$ cat src/rtl/mdr_pkg.sv
// mdr_pkg: shared types and constants for the mdr operand driver
package mdr_pkg;
    localparam int WORD_LENGTH = 16;
    localparam logic [1:0] OP_MUL  = 2'd0;
    localparam logic [1:0] OP_DIV  = 2'd1;
    localparam logic [1:0] OP_ROOT = 2'd2;
    localparam logic [1:0] OP_RSVD = 2'd3;
    typedef enum logic [2:0] {
        IDLE,
        SEND_X,
        WAIT_X,
        SEND_Y,
        WAIT_Y,
        START,
        WAIT_RDY,
        RESP
    } drv_state_e;
endpackage

$ cat src/rtl/mdr_operand_driver_ack_watchdog.sv
// ack_watchdog: saturating wait counter, expired once ACK_TIMEOUT cycles have elapsed
//   clk, reset (async active-low), clr (zero the count), en (count), expired (count == ACK_TIMEOUT)
module ack_watchdog #(
    parameter int ACK_TIMEOUT = 255
) (
    input  logic clk,
    input  logic reset,
    input  logic clr,
    input  logic en,
    output logic expired
);
    logic [15:0] cnt;
    assign expired = cnt == 16'(ACK_TIMEOUT);
    always_ff @(posedge clk or negedge reset)
        if (!reset) cnt <= '0;
        else if (clr) cnt <= '0;
        else if (en && !expired) cnt <= cnt + 16'd1;
endmodule

$ cat src/rtl/mdr_operand_driver.sv
// mdr_operand_driver: serialises an (X, Y, op) request onto the mdr loader bus and returns the core result
//   req_*  : parallel request handshake (req_ready decoded from state)
//   data/op/load/start : registered drive towards loader and core
//   loadX/loadY/ready/result/remainder/sign : acknowledgements and core outputs
//   rsp_*  : registered response handshake; rsp_timeout marks an aborted operation
module mdr_operand_driver #(
    parameter int WORD_LENGTH = mdr_pkg::WORD_LENGTH,
    parameter int ACK_TIMEOUT = 255
) (
    input  logic                   clk,
    input  logic                   reset,
    input  logic                   req_valid,
    output logic                   req_ready,
    input  logic [WORD_LENGTH-1:0] req_x,
    input  logic [WORD_LENGTH-1:0] req_y,
    input  logic [1:0]             req_op,
    output logic [WORD_LENGTH-1:0] data,
    output logic [1:0]             op,
    output logic                   load,
    output logic                   start,
    input  logic                   loadX,
    input  logic                   loadY,
    input  logic                   ready,
    input  logic [WORD_LENGTH-1:0] result,
    input  logic [WORD_LENGTH-1:0] remainder,
    input  logic                   sign,
    output logic                   rsp_valid,
    input  logic                   rsp_ready,
    output logic [WORD_LENGTH-1:0] rsp_result,
    output logic [WORD_LENGTH-1:0] rsp_remainder,
    output logic                   rsp_sign,
    output logic                   rsp_timeout
);
    import mdr_pkg::*;
    drv_state_e             state;
    logic [WORD_LENGTH-1:0] y_q;
    logic                   ready_q;
    logic                   rise;
    logic                   waiting;
    logic                   ack;
    logic                   expired;
    logic                   abort;
    assign req_ready = state == IDLE;
    // only a fresh rising edge counts, so a ready left high by the last operation is ignored
    assign rise      = ready & ~ready_q;
    assign waiting   = state inside {WAIT_X, WAIT_Y, WAIT_RDY};
    // an acknowledgement in the expiry cycle takes priority over the abort
    always_comb begin
        ack   = (state == WAIT_X) ? loadX : (state == WAIT_Y) ? loadY : rise;
        abort = waiting && expired && !ack;
    end
    ack_watchdog #(.ACK_TIMEOUT(ACK_TIMEOUT)) u_wd (
        .clk    (clk),
        .reset  (reset),
        .clr    (!waiting),
        .en     (waiting),
        .expired(expired)
    );
    always_ff @(posedge clk or negedge reset) begin
        if (!reset) begin
            state         <= IDLE;
            y_q           <= '0;
            ready_q       <= 1'b0;
            data          <= '0;
            op            <= '0;
            load          <= 1'b0;
            start         <= 1'b0;
            rsp_valid     <= 1'b0;
            rsp_result    <= '0;
            rsp_remainder <= '0;
            rsp_sign      <= 1'b0;
            rsp_timeout   <= 1'b0;
        end else begin
            ready_q <= ready;
            if (abort) begin
                rsp_valid     <= 1'b1;
                rsp_timeout   <= 1'b1;
                rsp_result    <= '0;
                rsp_remainder <= '0;
                rsp_sign      <= 1'b0;
                state         <= RESP;
            end else begin
                case (state)
                    IDLE: if (req_valid) begin
                        y_q   <= req_y;
                        op    <= req_op;
                        data  <= req_x;
                        load  <= 1'b1;
                        state <= SEND_X;
                    end
                    SEND_X: begin
                        load  <= 1'b0;
                        state <= WAIT_X;
                    end
                    WAIT_X: if (loadX) begin
                        data  <= y_q;
                        load  <= 1'b1;
                        state <= SEND_Y;
                    end
                    SEND_Y: begin
                        load  <= 1'b0;
                        state <= WAIT_Y;
                    end
                    WAIT_Y: if (loadY) begin
                        start <= 1'b1;
                        state <= START;
                    end
                    START: begin
                        start <= 1'b0;
                        state <= WAIT_RDY;
                    end
                    WAIT_RDY: if (rise) begin
                        rsp_valid     <= 1'b1;
                        rsp_result    <= result;
                        rsp_remainder <= remainder;
                        rsp_sign      <= sign;
                        state         <= RESP;
                    end
                    RESP: if (rsp_ready) begin
                        rsp_valid   <= 1'b0;
                        rsp_timeout <= 1'b0;
                        state       <= IDLE;
                    end
                    default: state <= IDLE;
                endcase
            end
        end
    end
endmodule

$ cat config.mk
export PLATFORM = asap7
export DESIGN_NAME = mdr_operand_driver
export DESIGN_NICKNAME = d
export VERILOG_FILES = /design/src/rtl/mdr_pkg.sv /design/src/rtl/mdr_operand_driver_ack_watchdog.sv /design/src/rtl/mdr_operand_driver.sv
export SDC_FILE = /design/constraint.sdc
export NUM_CORES = 1
export LEC_CHECK = 0
export ABC_AREA = 1
export BUFFER_PORTS_ARGS = -buffer_cell BUFx2_ASAP7_75t_R
export CORE_MARGIN = 1.5
export CORE_UTILIZATION = 45
export CORNER = BC
export DETAILED_ROUTE_END_ITERATION = 7
export PLACE_DENSITY = 0.79
export SYNTH_ARGS = -nofsm -noshare
export SYNTH_HDL_FRONTEND = slang
export SYNTH_SLANG_ARGS = --single-unit
$ cat constraint.sdc
# times in ps, capacitances in fF
create_clock -name clk -period 575 [get_ports clk]
set_input_delay 115 -clock clk [delete_from_list [all_inputs] [get_ports clk]]
set_output_delay 115 -clock clk [all_outputs]
set_load 0.5 [all_outputs]
==> results of run 1 <==
==> final timing paths <==
path	startpoint	endpoint	slack, ps
max	state[0]	rsp_valid	243
min	rsp_result[9]	rsp_result[9]	37
max reg2reg	state[0]	rsp_valid	243
min reg2reg	rsp_result[9]	rsp_result[9]	37
max in group asynchronous	reset	rsp_result[0]	377
min in group asynchronous	reset	y_q[10]	85
==> Yosys cell counts, types with 2 or more instances <==
master	count
OAI22x1	31
NAND2x2	7
NOR2x2	5
BUFx6f	2
NOR2x1	50
INVx1	107
NAND2x1	34
XOR2x2	3
AND3x1	9
OAI21x1	12
OR4x1	3
AO21x1	32
OA21x2	20
AND4x1	3
AO21x2	13
NAND3x1	5
AND2x2	4
AOI21x1	10
BUFx2	11
BUFx12f	6
DFFASRHQNx1	91
==> registers in the layout, summed over array words and instances, names as in the netlist, 2 cells and up <==
register,count
data,16
rsp_remainder,16
rsp_result,16
u_wd.cnt,16
y_q,16
state,3
op,2
==> power breakdown <==
| part | internal, W | leakage [nW] | switching [W] |
|---|---|---|---|
| Sequential | 0.000369 | 10.4 | 0.0000955 |
| Combinational | 0.000257 | 23.9 | 0.000250 |
| Clock | 0.0000532 | 1.21 | 0.0000841 |
| Total | 0.000679 | 35.6 | 0.000430 |
==> worst max-delay path: stages, from the launching register on <==
cell,delay [ps]
DFFASRHQNx1,79
INVx8,20
NOR2x2,20
NAND2x2,52
NAND2x1,12
OAI21x1,19
NAND2x2,12
NAND2x2,60
OA21x2,35
==> stage by stage <==
step | setup WS [ps] | hold WS (ps) | instance area (um2) | instances
floorplan | 325 | 36.3 | 72.8 | 560
global placement | 220 | 37.4 | 82.3 | 761
detailed placement | 215 | 37.7 | 82.3 | 761
CTS | 243 | 37.7 | 83.9 | 777
global route | 233 | 38.3 | 83.9 | 777
finish | 243 | 37.5 | 83.9 | 777
==> cell type report <==
| class | count | area [um2] | area share [%] |
|---|---|---|---|
| Tap cell | 90 | 2.62 | 3.13 |
| Clock buffer | 11 | 1.17 | 1.39 |
| Multi-Input combinational cell | 249 | 26.7 | 31.8 |
| Timing Repair Buffer | 131 | 9.58 | 11.4 |
| Tie cell | 91 | 3.98 | 4.75 |
| Clock inverter | 5 | 0.437 | 0.522 |
| Inverter | 109 | 4.93 | 5.88 |
| Sequential cell | 91 | 34.5 | 41.1 |
==> placed cells by master, fill, tap and decap left out <==
cell type | Yosys | routed
DFFASRHQNx1 | 91 | 91
OR4x1 | 3 | 3
INVx4 | 0 | 1
BUFx2 | 11 | 130
XOR2x2 | 3 | 3
OR3x1 | 1 | 1
INVx8 | 1 | 1
BUFx3 | 1 | 2
NAND2x2 | 7 | 7
BUFx4 | 0 | 9
INVx3 | 0 | 2
AND2x2 | 4 | 4
AOI21x1 | 10 | 10
AOI221x1 | 1 | 1
NAND3x1 | 5 | 5
OA211x2 | 1 | 1
BUFx8 | 0 | 1
AO21x1 | 32 | 32
AOI22x1 | 1 | 1
AO21x2 | 13 | 13
INVx1 | 107 | 107
OAI22x1 | 31 | 31
OA21x2 | 20 | 20
TIEHIx1 | 1 | 91
AND3x1 | 9 | 9
NOR2x2 | 5 | 5
OAI21x1 | 12 | 12
OR2x6 | 1 | 1
AND4x1 | 3 | 3
INVx5 | 1 | 3
NOR2x1 | 50 | 50
XNOR2x2 | 1 | 1
OR2x2 | 1 | 1
NAND2x1 | 34 | 34
NAND3x2 | 1 | 1
==> routing by layer <==
layer | vias to the layer above | GRT usage (%) | wire [um] | part of all wire, %
M7 | - | 0 | 0 | 0
M6 | 0 | 0 | 0 | 0
M5 | 0 | 3.08 | 69 | 5.0
M4 | 67 | 2.87 | 171 | 12
M3 | 309 | 13.3 | 614 | 45
M2 | 2537 | 16.8 | 520 | 38
M1 | 1799 | - | - | -
==> logic make-up after synthesis <==
group           after synthesis  synth area share (%)
compound gates              121                  19.9
buf+inv                     129                  11.2
xor+xnor                      4                 0.931
flops                        91                  50.1
simple gates                124                  17.8
other cells                   1                0.0635
==> summary.txt, run 1 <==
Max_slew headroom - 33.8%
Num CTS Buffers - 9
Cells after Synth - 470
Post-synthesis sequential area ratio - 50.1%
Fin crit share - 57.7%
Status - complete, no violations
Io pins - 130
CORE AREA - 150 um2
Setup Fix Bufs, Post-CTS - 0
Initial Util - 46.0%
Max Cap Viol - 0
Cell taking the most area after synthesis - DFFASRHQNx1
CP Launch Type - flip-flop
H-tree level count - 3
Vias per cell - 6.06
1st-pass router iterations - 3
Layout fillers - 790
PostCTS Resize Cnt - 0
Number of remaining DRC errors - 0
RSZ-0062 raised after global routing - no
Final setup fails - 0
Crit path max fanout - 34
Critical path required time - 611 ps
Ys flop type - DFFASRHQNx1
GPL Wtd Cong - 0.576
Hold depth - 1
Layout area overhead - 21.8%
Worst slew pin tran - 212 ps
Area share of the leading cell type in the synthesized netlist - 50.1%
CTS clk-pin slew, worst paths - 20 ps
DRT iter0 DRCs - 161
CTS tree - done
FFs w/ async S/R, synth - 100%
I/O Buffers - 129
Hpwl dp - 1.08 mm
Crit path DAT - 367 ps
Pwr Total - 0.00111 W
Maximum buffer depth of the clock tree - 2
Synth Cell Area - 68.9 um2
ANT nets after route - 0
Fin util - 56.1%
Top cells by area, synth - DFFASRHQNx1 50%, INVx1 6.8%, OAI22x1 6.6%
Setup CP Type - flip-flop to flip-flop
Die area - 236 um2
HP Class - flip-flop to flip-flop
Die width - 15.4 um
Share of cells above drive strength 1 - 30.0%
Worst-Skew Late Latency - 49 ps
Final WL - 1.38 mm
Flops & latches, synth - 91
Largest net degree at the start of global routing - 48
Syn avg cell area - 0.147 um2
DR vias - 4712
Fin crit period - 332 ps
Critical Path Sink Type - flip-flop
Chip Height - 15.4 um
Worst reg-to-reg path cell count - 8
# nets final - 756
Setup tns final - 0 ps
FP Rows - 45
Clk sinks - 91
Fmax - 3010 MHz
Lkg Pwr - 35.6 nW
Per-cell routed wire length - 1.77 um
First-pass GRT wire length - 2.19 mm
Global route overflow - 0
Hold Fails Final Rpt - 0
Distinct cells, synth - 33
Vias in the first global route - 4414
Root buffer cell - BUFx4
Power Density - 13200 nW/um2
Ant diodes - 0
Max VDD drop - 0.00320 V
Synthesis Warnings - 1
Total track usage - 7.30%
CTS hold repair buffers - 0
Final Max Slew Viols - 0
Skew final - 3.52 ps
Note: power is estimated with default switching activity, not from simulation.
==> inputs of run 2 (changes only) <==
--- a/config.mk
+++ b/config.mk
@@ -5,13 +5,13 @@
 export SDC_FILE = /design/constraint.sdc
 export NUM_CORES = 1
 export LEC_CHECK = 0
-export ABC_AREA = 1
+export ABC_AREA = 0
 export BUFFER_PORTS_ARGS = -buffer_cell BUFx2_ASAP7_75t_R
 export CORE_MARGIN = 1.5
 export CORE_UTILIZATION = 45
 export CORNER = BC
 export DETAILED_ROUTE_END_ITERATION = 7
-export PLACE_DENSITY = 0.79
+export PLACE_DENSITY = 0.82
 export SYNTH_ARGS = -nofsm -noshare
 export SYNTH_HDL_FRONTEND = slang
 export SYNTH_SLANG_ARGS = --single-unit
==> constraint.sdc (replaced) <==
# times in ps, capacitances in fF
create_clock -name clk -period 275 [get_ports clk]
set_input_delay 55 -clock clk [delete_from_list [all_inputs] [get_ports clk]]
set_output_delay 55 -clock clk [all_outputs]
set_load 0.5 [all_outputs]
==> run 2 against run 1 <==
Against the previous run:
- clock skew is 0.27 ps lower
- global-route usage is 0.23 points higher
- first-iteration DRC count is 27% higher
- maximum frequency is 33% higher
- synthesized area is 6.8% lower
- critical path depth is 3 lower
- setup slack worse by 220 ps
- final cell count is 7.1% lower
- clock power is 140% higher
- design area is 3.9% lower
- critical path type unchanged
- largest cell class unchanged
- largest power group is now sequential cells
- highest routed layer unchanged
==> summary.txt, run 2 <==
Max_slew headroom - 57.1% (+23 points)
Commonest non-fill, non-tap cell in the layout - BUFx2
Synth Cell Area - 64.2 um2 (-6.8%)
Fin util - 58.4% (+2.4 points)
Root buffer cell - BUFx4
Post-synthesis sequential area ratio - 53.7% (+3.7 points)
Maximum buffer depth of the clock tree - 2 (unchanged)
CORE AREA - 138 um2 (-7.8%)
Fin crit period - 249 ps (-82.7 ps)
FFs w/ async S/R, synth - 100% (unchanged)
Critical path required time - 318 ps (-293 ps)
Vias per cell - 6.53 (+7.6%)
Final Max Slew Viols - 0 (unchanged)
Ant diodes - 0 (unchanged)
Initial Util - 46.5% (+0.49 points)
Vias in the first global route - 4438 (+0.54%)
Top cells by area, synth - DFFASRHQNx1 54%, OA211x2 9.6%, NAND2x1 7.8%
WHS - 6.91 ps (-30.6 ps)
Clk sinks - 91 (unchanged)
Fmax - 4010 MHz (+33%)
Layout area overhead - 25.6%
Worst slew pin tran - 137 ps (-74.7 ps)
Die width - 14.9 um (-2.8%)
RSZ-0062 raised after global routing - no
H-tree level count - 3 (unchanged)
Chip Height - 14.9 um (-2.8%)
Max VDD drop - 0.00629 V (+97%)
First-pass GRT wire length - 2.20 mm (+0.23%)
I/O Buffers - 129 (unchanged)
Routed M3 length - 656 um (+6.8%)
Skew final - 3.25 ps (-0.266 ps)
ANT nets after route - 0 (unchanged)
CTS hold repair buffers - 0 (unchanged)
M4 routed WL - 147 um (-14%)
Pwr Total - 0.00218 W (+97%)
Hpwl dp - 1.05 mm (-2.4%)
GPL Wtd Cong - 0.561 (-2.5%)
Number of placed cells counting well taps - 706 (-7.2%)
Layout fillers - 724 (-8.4%)
Cells after Synth - 418 (-11%)
CP Launch Type - flip-flop
PostCTS Resize Cnt - 0 (unchanged)
DRT iter0 DRCs - 205 (+27%)
FP Rows - 43 (-4.4%)
Lkg Pwr - 37.1 nW (+4.4%)
Setup CP Type - flip-flop to flip-flop
Global route overflow - 0 (unchanged)
Per-cell routed wire length - 1.91 um (+8.0%)
Total track usage - 7.52% (+0.23 points)
Largest net degree at the start of global routing - 47 (-2.1%)
Max Cap Viol - 0 (unchanged)
Die area - 223 um2 (-5.5%)
Flops & latches, synth - 91 (unchanged)
Final WL - 1.38 mm (+0.36%)
Final setup fails - 0 (unchanged)
Setup tns final - 0 ps (unchanged)
Io pins - 130 (unchanged)
CTS clk-pin slew, worst paths - 20 ps (about the same)
Cell taking the most area after synthesis - DFFASRHQNx1
Share of cells above drive strength 1 - 36.6% (+6.6 points)
DR vias - 4713 (+0.021%)
Setup Fix Bufs, Post-CTS - 0 (unchanged)
Syn avg cell area - 0.154 um2 (+4.8%)
Crit path DAT - 292 ps (-76 ps)
Finished Layout Cells - 722 (-7.1%)
Area share of the leading cell type in the synthesized netlist - 53.7% (+3.7 points)
1st-pass router iterations - 4 (+1)
CTS tree - done
Commonest cells after routing, fill and taps aside - 130 x BUFx2, 91 x DFFASRHQNx1, 91 x TIEHIx1
Status - complete, no violations
WL M2 - 499 um (-4.0%)
Fin crit share - 90.6% (+33 points)
Critical Path Sink Type - flip-flop
Num CTS Buffers - 9 (unchanged)
Most common cell in the netlist - DFFASRHQNx1
Worst-Skew Late Latency - 48 ps (about the same)
Synthesis Warnings - 1 (unchanged)
Hold Fails Final Rpt - 0 (unchanged)
Most frequent cells after synthesis - 91 x DFFASRHQNx1, 60 x INVx1, 57 x NAND2x1, 53 x OA211x2, 27 x AO21x1
Number of remaining DRC errors - 0 (unchanged)
Distinct cells, synth - 30 (-9.1%)
Ys flop type - DFFASRHQNx1
# nets final - 705 (-6.7%)
Power Density - 27100 nW/um2 (+100%)
HP Class - input pin to flip-flop
Crit path max fanout - 37 (+8.8%)
run 2: cell count changes after synthesis, moves of 16 or more:
| cell | delta |
|---|---|
| OA211x2 | +52 |
| INVx1 | -47 |
| NOR2x1 | -30 |
| OAI22x1 | -30 |
| NAND2x1 | +23 |
| OA21x2 | -16 |
run 2: worst max-delay path, cell delays in order, from the launching register on:
cell,delay (ps)
DFFASRHQNx1,68
INVx1,26
OA31x2,22
OA211x2,23
OR2x2,42
OA211x2,50
run 2: cell type report:
type | instances | area (um2) | area share (%)
tie cells | 91 | 3.98 | 4.94
well taps | 86 | 2.51 | 3.11
clock buffers | 14 | 1.75 | 2.17
clock inverters | 2 | 0.190 | 0.235
flip-flops and latches | 91 | 34.5 | 42.8
repair buffers | 136 | 10.1 | 12.6
inverters | 60 | 2.62 | 3.26
multi-input cells | 242 | 24.9 | 30.9
run 2: path summary, 6_finish.rpt:
path,startpoint,endpoint,slack (ps),cells after the start
max,state[1],rsp_result[10],26,5
min,ready,ready_q,7,1
max reg2reg,state[1],rsp_result[10],26,5
min reg2reg,rsp_timeout,rsp_timeout,39,1
max in group asynchronous,reset,data[15],187,2
min in group asynchronous,reset,rsp_result[0],16,1
run 2: cells by family after synthesis:
group                  synth area share (%)
AO/OA/AOI/OAI                          19.4
XOR/XNOR                               1.25
buffers and inverters                  7.59
flip-flops                             53.7
other                                0.0682
AND/OR/NAND/NOR                        17.9
run 2: power breakdown:
part           total [W]  switching [W]  leakage [nW]  internal, W
combinational   0.000901       0.000399          24.9     0.000502
clock           0.000327       0.000166          1.56     0.000161
sequential      0.000954       0.000175          10.6     0.000779
run 2: per-stage QoR:
stage	setup slack, ps	cell area, um2
after floorplan	67.2	68.1
after global placement	42.1	78.6
after detailed placement	38.5	78.6
after CTS	33.1	80.6
after global routing	21.6	80.6
final	25.9	80.6
run 2: per-layer routing:
metal,global-route usage [%],share of wire (%),up-vias
M7,0,0,-
M6,0,0,0
M5,3.53,5.6,0
M4,2.99,11,81
M3,14.4,48,344
M2,16.2,36,2573
M1,-,-,1715
==> inputs of run 3 (changes only) <==
--- a/config.mk
+++ b/config.mk
@@ -12,6 +12,7 @@
 export CORNER = BC
 export DETAILED_ROUTE_END_ITERATION = 7
 export PLACE_DENSITY = 0.82
+export RECOVER_POWER = 25
 export SYNTH_ARGS = -nofsm -noshare
 export SYNTH_HDL_FRONTEND = slang
 export SYNTH_SLANG_ARGS = --single-unit
==> run 3 against run 2 <==
Against the previous run:
- maximum frequency hardly changed
- routed wire length stayed put
- register-to-register slack hardly changed
- first-iteration DRC count stayed put
- setup slack hardly changed
- non-clock buffer count stayed put
- core utilization is 0.074 points lower
- combinational power hardly changed
- sequential cell count stayed put
- critical endpoint unchanged
==> summary.txt, run 3 (synthesized netlist as in run 2, its figures left out) <==
Status - complete, no violations
Sequential cell fraction of total power - 43.7% (about the same)
Crit path DAT - 292 ps (about the same)
Largest net degree at the start of global routing - 47 (unchanged)
Worst-Skew Late Latency - 48 ps (about the same)
R2r endpoint - rsp_result[10]
ANT nets after route - 0 (unchanged)
CTS hold repair buffers - 0 (unchanged)
Switching Power - 0.000740 W (about the same)
Crit path max fanout - 37 (unchanged)
Die area - 223 um2 (unchanged)
Comb pwr share - 41.3% (about the same)
Vias in the first global route - 4438 (unchanged)
Setup tns final - 0 ps (unchanged)
Final setup fails - 0 (unchanged)
CP Launch Type - flip-flop
Commonest cells after routing, fill and taps aside - 133 x BUFx2, 91 x DFFASRHQNx1, 91 x TIEHIx1
Layout area overhead - 25.4%
Total track usage - 7.52% (unchanged)
Critical path required time - 318 ps (about the same)
Multi-input gate area - 24.9 um2 (unchanged)
HP Class - input pin to flip-flop
Hold depth - 1 (unchanged)
1st-pass router iterations - 4 (unchanged)
Final Max Slew Viols - 0 (unchanged)
Cell mode on critical path - OA211x2
Global route overflow - 0 (unchanged)
Worst r2r src - state[1]
Share of cells above drive strength 1 - 36.6% (unchanged)
Io pins - 130 (unchanged)
Maximum buffer depth of the clock tree - 2 (unchanged)
Commonest non-fill, non-tap cell in the layout - BUFx2
Root buffer cell - BUFx4
Max VDD drop - 0.00623 V (-0.94%)
Max Cap Viol - 0 (unchanged)
Power Density - 27100 nW/um2 (about the same)
FP Rows - 43 (unchanged)
Vias per cell - 6.52 (about the same)
CTS tree - done
RSZ-0062 raised after global routing - no
CORE AREA - 138 um2 (unchanged)
Fin crit share - 90.6% (about the same)
Ant diodes - 0 (unchanged)
Skew final - 3.25 ps (+0.000100 ps)
Fmax - 4010 MHz (about the same)
Critical Path Sink Type - flip-flop
First-pass GRT wire length - 2.20 mm (unchanged)
Chip Height - 14.9 um (unchanged)
Hpwl dp - 1.05 mm (unchanged)
CP max-delay cell - DFFASRHQNx1
Die width - 14.9 um (unchanged)
Lkg Pwr - 37.0 nW (-0.35%)
Layout fillers - 723 (-0.14%)
Finished Layout Cells - 722 (unchanged)
Final WL - 1.38 mm (unchanged)
H-tree level count - 3 (unchanged)
DR vias - 4711 (-0.042%)
Int Power - 0.00144 W (about the same)
Reg-to-reg setup timing slack - 26 ps (about the same)
GPL Wtd Cong - 0.561 (unchanged)
Hold wc startpoint - ready
Pwr Total - 0.00218 W (about the same)
Worst Hold Endpoint - ready_q
CTS clk-pin slew, worst paths - 20 ps (about the same)
Worst slew pin tran - 137 ps (+0.124 ps)
I/O Buffers - 129 (unchanged)
Clk pwr share - 15.0% (about the same)
Initial Util - 46.5% (unchanged)
# nets final - 705 (unchanged)
Number of placed cells counting well taps - 706 (unchanged)
Crit path largest cell delay - 68 ps (about the same)
Setup Fix Bufs, Post-CTS - 0 (unchanged)
Num CTS Buffers - 9 (unchanged)
Fin crit period - 249 ps (+0.000600 ps)
Storage cell area - 34.5 um2 (unchanged)
DRT iter0 DRCs - 205 (unchanged)
Max_slew headroom - 57.1% (about the same)
PostCTS Resize Cnt - 0 (unchanged)
Hold Fails Final Rpt - 0 (unchanged)
Worst reg-to-reg path cell count - 5 (unchanged)
Clk sinks - 91 (unchanged)
Per-cell routed wire length - 1.91 um (unchanged)
Number of remaining DRC errors - 0 (unchanged)
Switching Share - 33.9% (about the same)
Crit path cell chain - INVx1 -> OA31x2 -> OA211x2 -> OR2x2 -> OA211x2
Setup CP Type - flip-flop to flip-flop
run 3: metrics by stage:
stage,utilization [%],instance area (um2),hold slack (ps),setup WS (ps)
CTS,58.4,80.6,5.58,33.1
detailed placement,57.0,78.6,38.6,38.5
global route,58.4,80.5,4.50,21.6
global placement,57.0,78.6,38.3,42.1
finish,58.4,80.5,6.91,25.9
floorplan,-,68.1,36.9,67.2
run 3: area by class of cell:
class / count / area share (%)
Clock inverter: 2 / 0.236
Timing Repair Buffer: 136 / 12.5
Tap cell: 86 / 3.12
Clock buffer: 14 / 2.17
Multi-Input combinational cell: 242 / 30.9
Tie cell: 91 / 4.95
Sequential cell: 91 / 42.9
Inverter: 60 / 3.26
run 3: layer usage:
metal / wire length (um) / global-route usage [%]
M2: 500 / 16.2
M3: 656 / 14.4
M6: 0 / 0
M7: 0 / 0
M5: 77 / 3.53
M4: 147 / 2.99
run 3: critical path, delay by kind of cell, from the launching register on:
kind / cells / cell delay (ps)
flip-flops: 1 / 68
AO/OA/AOI/OAI: 3 / 95
buffers and inverters: 1 / 26
AND/OR/NAND/NOR: 1 / 42
run 3: worst max path at each step:
stage                            from             end  slack [ps]
final                        state[1]  rsp_result[10]          26
after global routing         state[1]  rsp_result[10]          22
after CTS                    state[1]  rsp_result[10]          33
after detailed placement     state[1]   rsp_result[9]          38
after global placement    u_wd.cnt[8]  rsp_result[13]          42
after floorplan           u_wd.cnt[8]  rsp_result[10]          67
run 3: power by group through the flow:
| stage | combinational, W | sequential (W) | clock, W |
|---|---|---|---|
| 2_1_floorplan | 0.000671 | 0.000930 | 0 |
| 3_3_place_gp | 0.000889 | 0.000961 | 0 |
| 3_5_place_dp | 0.000905 | 0.000966 | 0 |
| 4_1_cts | 0.000908 | 0.000954 | 0.000331 |
| 5_1_grt | 0.000949 | 0.000968 | 0.000346 |
| 6_report | 0.000900 | 0.000954 | 0.000327 |
